### src/rtl/cacheline_burst_adaptor.sv
// Cacheline <-> memory burst adaptor.
// Turns one LINE_W-bit cache fill or writeback into a BEATS-long burst of
// BURST_W-bit beats on the memory port, and returns a one-cycle completion
// pulse to the cache. Writebacks win over fills when both are requested,
// because a dirty victim must leave before its replacement arrives.
module cacheline_burst_adaptor #(
    parameter int unsigned LINE_W  = 256,
    parameter int unsigned BURST_W = 64,
    parameter int unsigned ADDR_W  = 32
) (
    input  logic              clk,
    input  logic              rst,        // asynchronous, active-low
    // cache side
    input  logic [LINE_W-1:0] line_i,
    output logic [LINE_W-1:0] line_o,
    input  logic [ADDR_W-1:0] address_i,
    input  logic              read_i,
    input  logic              write_i,
    output logic              resp_o,
    // memory side
    input  logic [BURST_W-1:0] burst_i,
    output logic [BURST_W-1:0] burst_o,
    output logic [ADDR_W-1:0]  address_o,
    output logic               read_o,
    output logic               write_o,
    input  logic               resp_i
);

    localparam int unsigned BEATS = LINE_W / BURST_W;
    localparam int unsigned CNT_W = (BEATS > 1) ? $clog2(BEATS) : 1;
    localparam int unsigned OFF_W = $clog2(LINE_W / 8);
    localparam logic [CNT_W-1:0] LAST_BEAT = CNT_W'(BEATS - 1);

    typedef enum logic [1:0] {
        IDLE,
        RD_BURST,
        WR_BURST,
        DONE
    } state_e;

    typedef logic [BEATS-1:0][BURST_W-1:0] line_t;

    state_e             state_q;
    logic [CNT_W-1:0]   count_q;
    logic [CNT_W-1:0]   count_inc;
    line_t              buf_q;
    line_t              line_out_q;
    line_t              fill_line;
    logic [ADDR_W-1:0]  addr_q;
    logic [ADDR_W-1:0]  aligned_addr;
    logic [BURST_W-1:0] burst_q;
    logic               read_q;
    logic               write_q;
    logic               resp_q;

    assign aligned_addr = {address_i[ADDR_W-1:OFF_W], {OFF_W{1'b0}}};
    assign count_inc    = count_q + CNT_W'(1);

    // Fill line as it will look once the final beat on burst_i is merged in.
    always_comb begin
        // NOTE: assign the whole variable first so every path drives it and no latch is inferred.
        fill_line            = buf_q;
        fill_line[LAST_BEAT] = burst_i;
    end

    // Burst sequencer: request latching, beat counting and registered outputs.
    always_ff @(posedge clk or negedge rst) begin
        if (!rst) begin
            state_q    <= IDLE;
            count_q    <= '0;
            // NOTE: the line buffers are plain registers, not RAM, so clearing them on reset is cheap and keeps line_o defined.
            buf_q      <= '0;
            line_out_q <= '0;
            addr_q     <= '0;
            burst_q    <= '0;
            read_q     <= 1'b0;
            write_q    <= 1'b0;
            resp_q     <= 1'b0;
        end else begin
            // NOTE: non-blocking assignments so every register sees the pre-edge values of the others.
            unique case (state_q)
                IDLE: begin
                    count_q <= '0;
                    resp_q  <= 1'b0;
                    if (write_i) begin
                        addr_q  <= aligned_addr;
                        buf_q   <= line_i;
                        burst_q <= line_i[BURST_W-1:0];
                        write_q <= 1'b1;
                        state_q <= WR_BURST;
                    end else if (read_i) begin
                        addr_q  <= aligned_addr;
                        read_q  <= 1'b1;
                        state_q <= RD_BURST;
                    end
                end

                RD_BURST: begin
                    if (resp_i) begin
                        buf_q[count_q] <= burst_i;
                        count_q        <= count_inc;
                        if (count_q == LAST_BEAT) begin
                            read_q     <= 1'b0;
                            line_out_q <= fill_line;
                            resp_q     <= 1'b1;
                            state_q    <= DONE;
                        end
                    end
                end

                WR_BURST: begin
                    if (resp_i) begin
                        count_q <= count_inc;
                        burst_q <= buf_q[count_inc];
                        if (count_q == LAST_BEAT) begin
                            write_q <= 1'b0;
                            resp_q  <= 1'b1;
                            state_q <= DONE;
                        end
                    end
                end

                DONE: begin
                    resp_q  <= 1'b0;
                    state_q <= IDLE;
                end

                default: begin
                    state_q <= IDLE;
                end
            endcase
        end
    end

    assign line_o    = line_out_q;
    assign resp_o    = resp_q;
    assign burst_o   = burst_q;
    assign address_o = addr_q;
    assign read_o    = read_q;
    assign write_o   = write_q;

endmodule

### config.mk
export PLATFORM = ihp-sg13g2
export DESIGN_NAME = cacheline_burst_adaptor
export DESIGN_NICKNAME = d
export VERILOG_FILES = /design/src/rtl/cacheline_burst_adaptor.sv
export SDC_FILE = /design/constraint.sdc
export NUM_CORES = 1
export LEC_CHECK = 0
export ABC_AREA = 1
export BUFFER_PORTS_ARGS = -buffer_cell sg13g2_buf_2
export CORE_UTILIZATION = 60
export CTS_CLUSTER_DIAMETER = 80
export DETAILED_ROUTE_END_ITERATION = 8
export PLACE_DENSITY = 0.95
export SLEW_MARGIN = 20
export SYNTH_ARGS = -nofsm -noshare
export SYNTH_HDL_FRONTEND = slang
export SYNTH_SLANG_ARGS = --single-unit
### constraint.sdc
create_clock -name clk -period 2.2 [get_ports clk]
set_input_delay 0.55 -clock clk [delete_from_list [all_inputs] [get_ports clk]]
set_output_delay 0.55 -clock clk [all_outputs]
set_load 0.02 [all_outputs]
**Word level (Yosys, flattened, before mapping)**

Cells that the tools add are included.

- Bits in registers: 615
- Output and inout port bits: 355

- $add $sub $neg: 1
- Order comparisons: 3
- Equal/unequal tests: 14
- Muxes and demuxes: 30
- Reduce and logical (&&, ||, !) cells: 17

Operators with widths:

| operator | number |
|---|---|
| 256-bit 2-to-1 mux | 2 |
| 256-bit case mux with 2 select lines | 1 |
| 256-bit bitwise mux | 1 |
| 64-bit 2-to-1 mux | 4 |
| 64-bit binary-select mux with 2-bit select | 1 |
| 64-bit demux with 2-bit select | 1 |
| 64-bit case mux with 2 select lines | 1 |
| 32-bit 2-to-1 mux | 2 |
| 2-bit inequality test (second input constant) | 7 |
| 3-bit AND reduction | 4 |
| 2-bit 2-to-1 mux | 5 |
| 2-bit nonzero test | 4 |
| 1-bit 2-to-1 mux | 7 |
| 2-bit == test (second input constant) | 3 |
| 2-bit by 3-bit less-than comparator with 1-bit output (second input constant) | 2 |
| 1-bit case mux with 2 select lines | 3 |
| 2-bit case mux with 3 select lines | 1 |
| 2-bit AND reduction | 3 |
| 5-bit AND reduction | 1 |
| 2-bit by 1-bit inequality test with 1-bit output (second input constant) | 2 |
| 2-bit case mux with 2 select lines | 1 |
| 4-bit AND reduction | 1 |
| 2-bit OR reduction | 2 |
| 3-bit inequality test (second input constant) | 1 |
| 5 further kinds | 5 |

**Logic depth before layout (Yosys ltp)**

Gate-level depths: netlist (run 1).

- Depth after elaboration: 7
- Depth in mapped cells: 11
- Mapped depth without buffers: 7

**Least setup slack after synthesis (run 1)**

No wires, ideal clock.

- Path kind: input -> register
- Start point: in resp_i
- End point: reg buf_q[252] (netlist name)
- Setup time: 123 ps
- Data arrival time: 1,205 ps
- Data required time: 2,077 ps
- Path slack: 872 ps
- Stages on the path: 9
- Path through: inv_2 -> a21oi_1 -> nand2_2 -> nor2b_1 -> buf_4 -> buf_16 -> buf_16 -> nor2_1 -> a21oi_1

- Word-level cells in the longest chain between the ends: 2

RTL lines:

| element | RTL line | RTL |
|---|---|---|
| start: declaration | 26 | `input logic resp_i` |
| 2-bit inequality test (no source line) | n/a |  |
| 3-bit AND reduction (no source line) | n/a |  |
| end signal: assignment | 87 | `buf_q <= line_i;` |
| end signal: indexed assignment | 100 | `buf_q[count_q] <= burst_i;` |
| end: declaration | 46 | `line_t buf_q;` |

No other way between the ends.
A chain may end at the register's enable or synchronous reset.

**Worst setup path in the final report (run 1)**

- Start point: reg state_q[0]
- End point: reg buf_q[147] (netlist name)

- Word-level cells in the longest chain between the ends: 3

RTL lines:

| element | RTL line | RTL |
|---|---|---|
| start: declaration | 43 | `state_e state_q;` |
| start signal: assignment | 69 | `state_q <= IDLE;` |
| start signal: assignment | 90 | `state_q <= WR_BURST;` |
| start signal: assignment | 94 | `state_q <= RD_BURST;` |
| 2-bit by 1-bit == test with 1-bit output / 2-bit logical NOT (equally long branches) | 81 | `unique case (state_q)` |
| 2-bit inequality test (no source line) / 2-bit nonzero test (equally long branches) | n/a |  |
| 3-bit AND reduction (no source line) | n/a |  |

Parallel ways exist; a longest one is shown, timed or not.

==> flow_summary.json, run 1 <==
{
  "finalSetupViolations": 0,
  "postSynthRegisterBits": 610,
  "reg2reg_from": "state_q[0]",
  "fin_setup_tns_ps": 0,
  "min_path_type": "reg2reg",
  "post_cts_resized": 0,
  "hold_path_depth": 2,
  "syn-cell-area_mm2": 0.0555,
  "crit_top_cell": "buf_1",
  "worstPathRequired_ps": 2400,
  "synthesis.instances": 3376,
  "crit_path_top_delay_cell": "buf_1",
  "first_pass_iters": 5,
  "cts-buffers-inserted": 95,
  "ctsLongestPathBuffers": 3,
  "grt_max_degree": 17,
  "critPathLaunchType": "flip-flop",
  "grt_usage": 0.189,
  "cts_hold_buf": 0,
  "place_congestion": 0.618,
  "final_core_util": 0.724,
  "stdcell_count": 4438,
  "drv_fanout": 1,
  "vdd_ir_drop_max_mv": 11.7,
  "reg2reg_setup_slack_ps": 150,
  "hold_slack_ps": 283,
  "final_area_mm2": 0.0665,
  "final_common_cell": "buf_2",
  "violations": "fanout limit",
  "tritoncts": "built",
  "synth_top_area_cell": "dfrbpq_1",
  "drtAntennaViolNets": 0,
  "reg2reg_depth": 9,
  "fin_total_pwr_mw": 54.1,
  "yosysTopAreaCellShare": 0.538,
  "critPathBufInv": 5,
  "rsz0062_at_grt": "no",
  "h-tree-depth": 4,
  "cts.clk_slew.worst_paths_ps": 30,
  "post-cts-setup-buffer-count": 0,
  "powerDensity_mw_per_mm2": 813,
  "num_vias": 31200,
  "hold_end": "buf_q[93]",
  "drv_slew": 0,
  "die_y_um": 339,
  "clk_latency_ps": 350,
  "wire_per_inst_um": 39.0,
  "cts_num_sinks": 610,
  "fin_crit_sh": 0.931,
  "cts_root_buffer": "buf_16",
  "placedCellCount": 4336,
  "crit_type": "reg2reg",
  "diodes": 0,
  "relSlewSlack": 0.739,
  "drc": 0,
  "post_dp_cell_area_mm2": 0.0620,
  "critPathArrivalTime_ps": 2250,
  "outcome": "finished, violations left",
  "final_cell_mix": "buf_2 (763), dfrbpq_1 (610), nor2_1 (524)",
  "cp-end-kind": "flip-flop",
  "viasPerCell": 7.02,
  "synth.avg_cell_area_um2": 16.4,
  "synth.distinct_cells": 21,
  "syn_to_final_growth_pct": 19.8,
  "coreArea_mm2": 0.0919,
  "crit_start": "state_q[0]",
  "drive_gt1_frac": 0.215,
  "hold_viol": 0,
  "grt_pass1_wl_mm": 248,
  "fin_crit_ps": 2050,
  "start_util": 0.604,
  "hp-start": "buf_q[93]",
  "antenna_found_initial": 0,
  "pin_count": 712,
  "grt_pass1_vias": 29300,
  "wirelength_mm": 173,
  "cpLargestDelayFamily": "buffers and inverters",
  "leakage_nw": 2220,
  "slowest_delay_ps": 330,
  "clock_skew_ps": 29.1,
  "port_buffers": 701,
  "pre_cts_slack_ps": 92.1,
  "fin_nets": 4790,
  "grt.overflow.total": 0,
  "die_area_mm2": 0.115,
  "crit_path_cell_trace": "inv_2 -> nor2_2 -> buf_1 -> buf_1 -> buf_1 -> buf_1 -> o21ai_1 -> nor2_1 -> nor2_1",
  "reg2reg_to": "buf_q[147]",
  "rows": 80,
  "tapCellCount": 0,
  "ys_seq_area_frac": 0.538,
  "worst_pin_slew_ps": 656,
  "drtIter0Drc": 3615,
  "setup_slack_ps": 153,
  "dpl.hpwl_mm": 126,
  "cp_max_fo": 8,
  "synthTopCellsByArea": "dfrbpq_1 (54%), nor2_1 (6.9%), nand2_1 (6.4%), a21oi_1 (6.1%), mux2_1 (6.1%)",
  "max_clock_freq_mhz": 488,
  "die_w_um": 339,
  "synth_warnings": 1,
  "max-cap-violations": 0
}
==> Yosys cell counts, drive strengths merged <==
master,instances
a21oi,376
a22oi,64
buf,243
dfrbpq,610
inv,365
mux2,188
nand2,500
nand3,114
nor2,559
nor2b,51
nor3,10
o21ai,295
tielo,1
==> routing by layer <==
| metal | track usage | routed length [µm] | vias to the layer above |
|---|---|---|---|
| Metal1 | - | - | 13500 |
| Metal2 | 0.465 | 78100 | 14700 |
| Metal3 | 0.273 | 70800 | 2874 |
| Metal4 | 0.0415 | 23300 | 117 |
| Metal5 | 0.00121 | 805 | - |
==> area by class of cell <==
class / instances / area [µm²]
flip-flops and latches: 610 / 29900
fillers: 3460 / 25400
multi-input cells: 2157 / 19600
repair buffers: 1199 / 10400
clock buffers: 99 / 4470
inverters: 365 / 2000
tie cells: 5 / 36.3
clock inverters: 3 / 21.8
==> power by group <==
part	switching [mW]	total, mW	internal [mW]
clock network	3.50	10.0	6.51
logic	12.3	18.7	6.42
registers	2.59	25.3	22.7
==> registers in the layout, indices dropped and copies added (netlist names) <==
register	flops
buf_q	256
line_o	256
burst_o	64
address_o	27
count_q	2
state_q	2
read_o	1
resp_o	1
write_o	1
==> logic make-up after synthesis <==
| kind of cell | share of synthesized area |
|---|---|
| AO/OA/AOI/OAI | 0.122 |
| flip-flops | 0.538 |
| AND/OR/NAND/NOR | 0.170 |
| other | 0.000131 |
| multiplexers | 0.0614 |
| buffers and inverters | 0.108 |
==> tightest hold or removal path, stage by stage, from the launching register on <==
cell	delay [ps]
dfrbpq_1	170
a21oi_1	50
nor2_1	30
==> worst max path at each step <==
stage	slack, ps	endpoint	cells past startpoint
3_5_place_dp	90	buf_q[100]	9
2_1_floorplan	870	buf_q[252]	9
4_1_cts	1	buf_q[100]	9
5_1_grt	30	buf_q[147]	9
3_3_place_gp	160	buf_q[67]	9
6_report	150	buf_q[147]	9
Power figures use the tool's default switching activity.
==> run 2: changes to the inputs <==
Settings changed: RECOVER_POWER set to 100.
==> run 2 against run 1 <==
The run still ends with fanout limit unresolved. Non-clock buffer count unchanged. Die area unchanged. Worst hold slack about the same. Register-to-register slack about the same. Via count up 0.42%. Largest power group unchanged. Clock skew about the same. First-iteration DRC count up 2.9%. Flip-flop and latch count unchanged. Wire length down 0.27%. Sequential power about the same.
==> flow_summary.json, run 2 (synthesis results as in run 1) <==
{
  "outcome": "finished, violations left",
  "violations": "fanout limit",
  "powerDensity_mw_per_mm2": 812,
  "min_path_type": "reg2reg",
  "grt_pass1_wl_mm": 248,
  "clock_skew_ps": 29.2,
  "cts-buffers-inserted": 95,
  "max-cap-violations": 0,
  "critPathArrivalTime_ps": 2270,
  "wire_per_inst_um": 38.9,
  "viasPerCell": 7.05,
  "dr_wl_metal4_mm": 24.1,
  "syn_to_final_growth_pct": 18.0,
  "fin_total_pwr_mw": 53.2,
  "grt_pass1_vias": 29300,
  "reg2reg_setup_slack_ps": 150,
  "worstPathRequired_ps": 2420,
  "fin_crit_ps": 2050,
  "reg2reg_to": "burst_o[46]",
  "die_w_um": 339,
  "cts_root_buffer": "buf_16",
  "cp_max_fo": 7,
  "place_congestion": 0.618,
  "hp-start": "buf_q[93]",
  "coreArea_mm2": 0.0919,
  "tapCellCount": 0,
  "port_buffers": 701,
  "relSlewSlack": 0.714,
  "drv_slew": 0,
  "reg2reg_from": "count_q[1]",
  "final_common_cell": "buf_1",
  "final_core_util": 0.713,
  "h-tree-depth": 4,
  "drtAntennaViolNets": 0,
  "crit_start": "count_q[1]",
  "wl_metal3_mm": 70.5,
  "tritoncts": "built",
  "leakage_nw": 2200,
  "crit_type": "reg2reg",
  "rsz0062_at_grt": "no",
  "grt.overflow.total": 0,
  "finalSetupViolations": 0,
  "grt_max_degree": 17,
  "worst_pin_slew_ps": 717,
  "rows": 80,
  "die_y_um": 339,
  "fin_crit_sh": 0.931,
  "fin_setup_tns_ps": 0,
  "reg2reg_depth": 7,
  "grt_usage": 0.189,
  "final_cell_mix": "buf_1 (816), dfrbpq_1 (610), nor2_1 (526)",
  "dpl.hpwl_mm": 126,
  "hold_end": "buf_q[93]",
  "cts.clk_slew.worst_paths_ps": 30,
  "ctsLongestPathBuffers": 3,
  "max_clock_freq_mhz": 488,
  "cp-end-kind": "flip-flop",
  "drv_fanout": 1,
  "hold_viol": 0,
  "critPathLaunchType": "flip-flop",
  "drc": 0,
  "first_pass_iters": 5,
  "clk_latency_ps": 350,
  "pin_count": 712,
  "cts_num_sinks": 610,
  "num_vias": 31300,
  "drive_gt1_frac": 0.119,
  "die_area_mm2": 0.115,
  "diodes": 0,
  "drtIter0Drc": 3720,
  "cts_hold_buf": 0,
  "fin_nets": 4790,
  "vdd_ir_drop_max_mv": 11.1,
  "antenna_found_initial": 0,
  "metal2Wirelength_mm": 77.1,
  "hold_path_depth": 2,
  "start_util": 0.604,
  "wirelength_mm": 173
}
run 2: changes by cell type in the layout (fill, tap and decap cells not counted):
cell,before,now
nand2_2,14,9
buf_1,402,816
nor2_2,35,33
buf_8,13,3
buf_4,22,8
dlygate4sd2_1,0,1
inv_2,8,6
nor2_1,524,526
inv_1,359,361
buf_2,763,372
nand2_1,486,491
run 2: cell type report:
cell class | instances | area [µm²]
Tie cell | 5 | 36.3
Clock inverter | 3 | 21.8
Sequential cell | 610 | 29900
Inverter | 365 | 2000
Fill cell | 3770 | 26400
Timing Repair Buffer | 1199 | 9470
Clock buffer | 99 | 4470
Multi-Input combinational cell | 2157 | 19600
run 2: critical path: stages (launching register included):
cell and delay [ps]:
dfrbpq_1 270, buf_1 220, nor2_1 590, buf_1 440
a21oi_1 200, nand2_1 80, nand2_1 70, nand2_1 50
run 2: metrics by stage:
step	worst slack, ps	cells	instance area (µm²)	hold slack, ps
6_report	151	4438	65500	283
5_1_grt	29.4	4438	65500	242
4_1_cts	1.27	4438	66500	283
3_5_place_dp	92.1	4336	62000	276
3_3_place_gp	158	4334	62000	270
2_1_floorplan	872	3380	55500	262
run 2: repair_timing:
item                                    in CTS  in global routing
gates resized for setup                      0                  1
endpoints found under the setup margin       0                 47
setup buffers                                0                  0
run 2: where the power goes:
group	internal (mW)	total [mW]	switching, mW
logic	5.65	17.9	12.2
registers	22.7	25.3	2.55
clock network	6.51	10.0	3.49
total	34.9	53.2	18.3
run 2: how the worst max path moves through the flow:
stage,end,slack (ps),cells after the start
6_report,burst_o[46],150,7
2_1_floorplan,buf_q[252],870,9
3_3_place_gp,buf_q[67],160,9
4_1_cts,buf_q[100],1,9
5_1_grt,burst_o[46],30,7
3_5_place_dp,buf_q[100],90,9
run 2: per-layer routing:
layer,GRT usage,part of all wire
Metal2,0.465,0.45
Metal3,0.273,0.41
Metal4,0.0415,0.14
Metal5,0.00121,0.0050
==> run 3: changes to the inputs <==
Clock period 2.2 ns to 2.5 ns, I/O delays scaled along.
==> run 3 against run 2 <==
Fmax shrank 7.9%. The run still ends with fanout limit unresolved. Combinational power down 14%. Clock-buffer cell count shrank 1. Clock skew down 16 ps. Register-to-register slack better by 130 ps. Via count fell by 2.0%.
==> flow_summary.json, run 3 (synthesis results as in run 1) <==
{
  "outcome": "finished, violations left",
  "violations": "fanout limit",
  "max-cap-violations": 0,
  "crit_type": "reg2reg",
  "worstPathRequired_ps": 2710,
  "use_metal3": 0.266,
  "wire_per_inst_um": 37.8,
  "drtAntennaViolNets": 0,
  "fin_total_pwr_mw": 46.3,
  "clk_latency_ps": 340,
  "ctsLongestPathBuffers": 3,
  "relSlewSlack": 0.767,
  "cp-end-kind": "flip-flop",
  "clock_skew_ps": 13.4,
  "hold_viol": 0,
  "seqPwrFrac": 0.480,
  "combPwrFrac": 0.333,
  "diodes": 0,
  "h-tree-depth": 4,
  "antenna_found_initial": 0,
  "cts.clk_slew.worst_paths_ps": 20,
  "finalSetupViolations": 0,
  "grt_usage": 0.183,
  "hold_slack_ps": 282,
  "coreArea_mm2": 0.0919,
  "wirelength_mm": 167,
  "worst_pin_slew_ps": 584,
  "grt_pass1_vias": 28500,
  "final_core_util": 0.710,
  "rows": 80,
  "crit_top_cell": "buf_1",
  "pwr-share-clk": 0.187,
  "final_common_cell": "buf_1",
  "num_vias": 30700,
  "pre_cts_slack_ps": 361,
  "multi_input_area_mm2": 0.0196,
  "use_metal4": 0.0305,
  "rsz0062_at_grt": "no",
  "grt_pass1_wl_mm": 239,
  "final_cell_mix": "buf_1 (826), dfrbpq_1 (610), nor2_1 (527)",
  "fin_setup_tns_ps": 0,
  "vdd_ir_drop_max_mv": 10.9,
  "die_w_um": 339,
  "fin_crit_ps": 2220,
  "placedCellCount": 4323,
  "post_cts_resized": 0,
  "port_buffers": 701,
  "viasPerCell": 6.93,
  "critPathArrivalTime_ps": 2440,
  "die_area_mm2": 0.115,
  "powerDensity_mw_per_mm2": 709,
  "first_pass_iters": 5,
  "cts-buffers-inserted": 94,
  "grt.overflow.total": 0,
  "p_int_mw": 30.5,
  "pin_count": 712,
  "max_clock_freq_mhz": 450,
  "drive_gt1_frac": 0.113,
  "slowest_delay_ps": 500,
  "cpLargestDelayFamily": "simple AND/OR/NAND/NOR gates",
  "drv_fanout": 1,
  "cp_max_fo": 8,
  "critPathLaunchType": "flip-flop",
  "drtIter0Drc": 3405,
  "tapCellCount": 0,
  "stdcell_count": 4423,
  "die_y_um": 339,
  "nFillCells": 3779,
  "leakage_nw": 2210,
  "cts_root_buffer": "buf_16",
  "fin_nets": 4776,
  "drc": 0,
  "min_path_type": "reg2reg",
  "p_sw_mw": 15.7,
  "reg2reg_setup_slack_ps": 280,
  "post_dp_cell_area_mm2": 0.0617,
  "final_area_mm2": 0.0653,
  "critPathBufInv": 3,
  "busiest_layer": "Metal2",
  "dpl.hpwl_mm": 124,
  "seqCellArea_mm2": 0.0299,
  "p_sw_frac": 0.340,
  "crit_path_cell_trace": "nand2_1 -> nor2_2 -> nand2_1 -> buf_1 -> buf_1 -> buf_1 -> mux2_1",
  "place_congestion": 0.620,
  "post-cts-setup-buffer-count": 0,
  "grt_use_metal2": 0.456,
  "drv_slew": 0,
  "setup_slack_ps": 276,
  "grt_max_degree": 17,
  "tritoncts": "built",
  "crit_path_top_delay_cell": "nand2_1",
  "cts_hold_buf": 0,
  "fin_crit_sh": 0.890,
  "syn_to_final_growth_pct": 17.5,
  "cts_num_sinks": 610,
  "start_util": 0.604
}
==> run 3: cell types whose count changed in the layout (fill, tap and decap cells not counted), sizes merged <==
cell	delta
dlygate4sd2	-1
inv	-1
buf	-13
==> run 3: layout make-up <==
type | instances | share of cell area
clock buffer | 98 | 0.0678
clock inverter | 2 | 0.000195
inverter | 365 | 0.0305
multi-input combinational | 2157 | 0.300
sequential | 610 | 0.458
tie | 5 | 0.000556
timing repair buffer | 1186 | 0.143
==> run 3: worst register-to-register path, stage delays in order (launching register included) <==
cell	delay, ps
dfrbpq_1	260
nand2_1	340
nor2_2	180
nand2_1	500
buf_1	310
buf_1	200
buf_1	160
mux2_1	150
==> run 3: path summary, 6_finish.rpt <==
| check | startpoint | end | cells after the start |
|---|---|---|---|
| setup / recovery | count_q[1] | line_o[164] | 7 |
| hold / removal | buf_q[122] | buf_q[122] | 2 |
| setup reg to reg | count_q[1] | line_o[164] | 7 |
| hold reg to reg | buf_q[122] | buf_q[122] | 2 |
| max in group asynchronous | rst | burst_o[11] | 5 |
| min in group asynchronous | rst | line_o[79] | 1 |
==> run 3: per-layer routing <==
layer | wire length (µm) | share of wire
Metal3 | 69200 | 0.41
Metal2 | 77100 | 0.46
Metal4 | 20300 | 0.12
Metal5 | 572 | 0.0034
==> run 3: power by group through the flow <==
stage                     clock network (mW)  logic (mW)  registers [mW]
final                                   8.67        15.4            22.2
after global routing                    8.96        16.6            22.5
after CTS                               8.61        15.7            22.1
after detailed placement                   0        15.2            22.1
after global placement                     0        14.5            21.9
after floorplan                            0        8.94            22.9
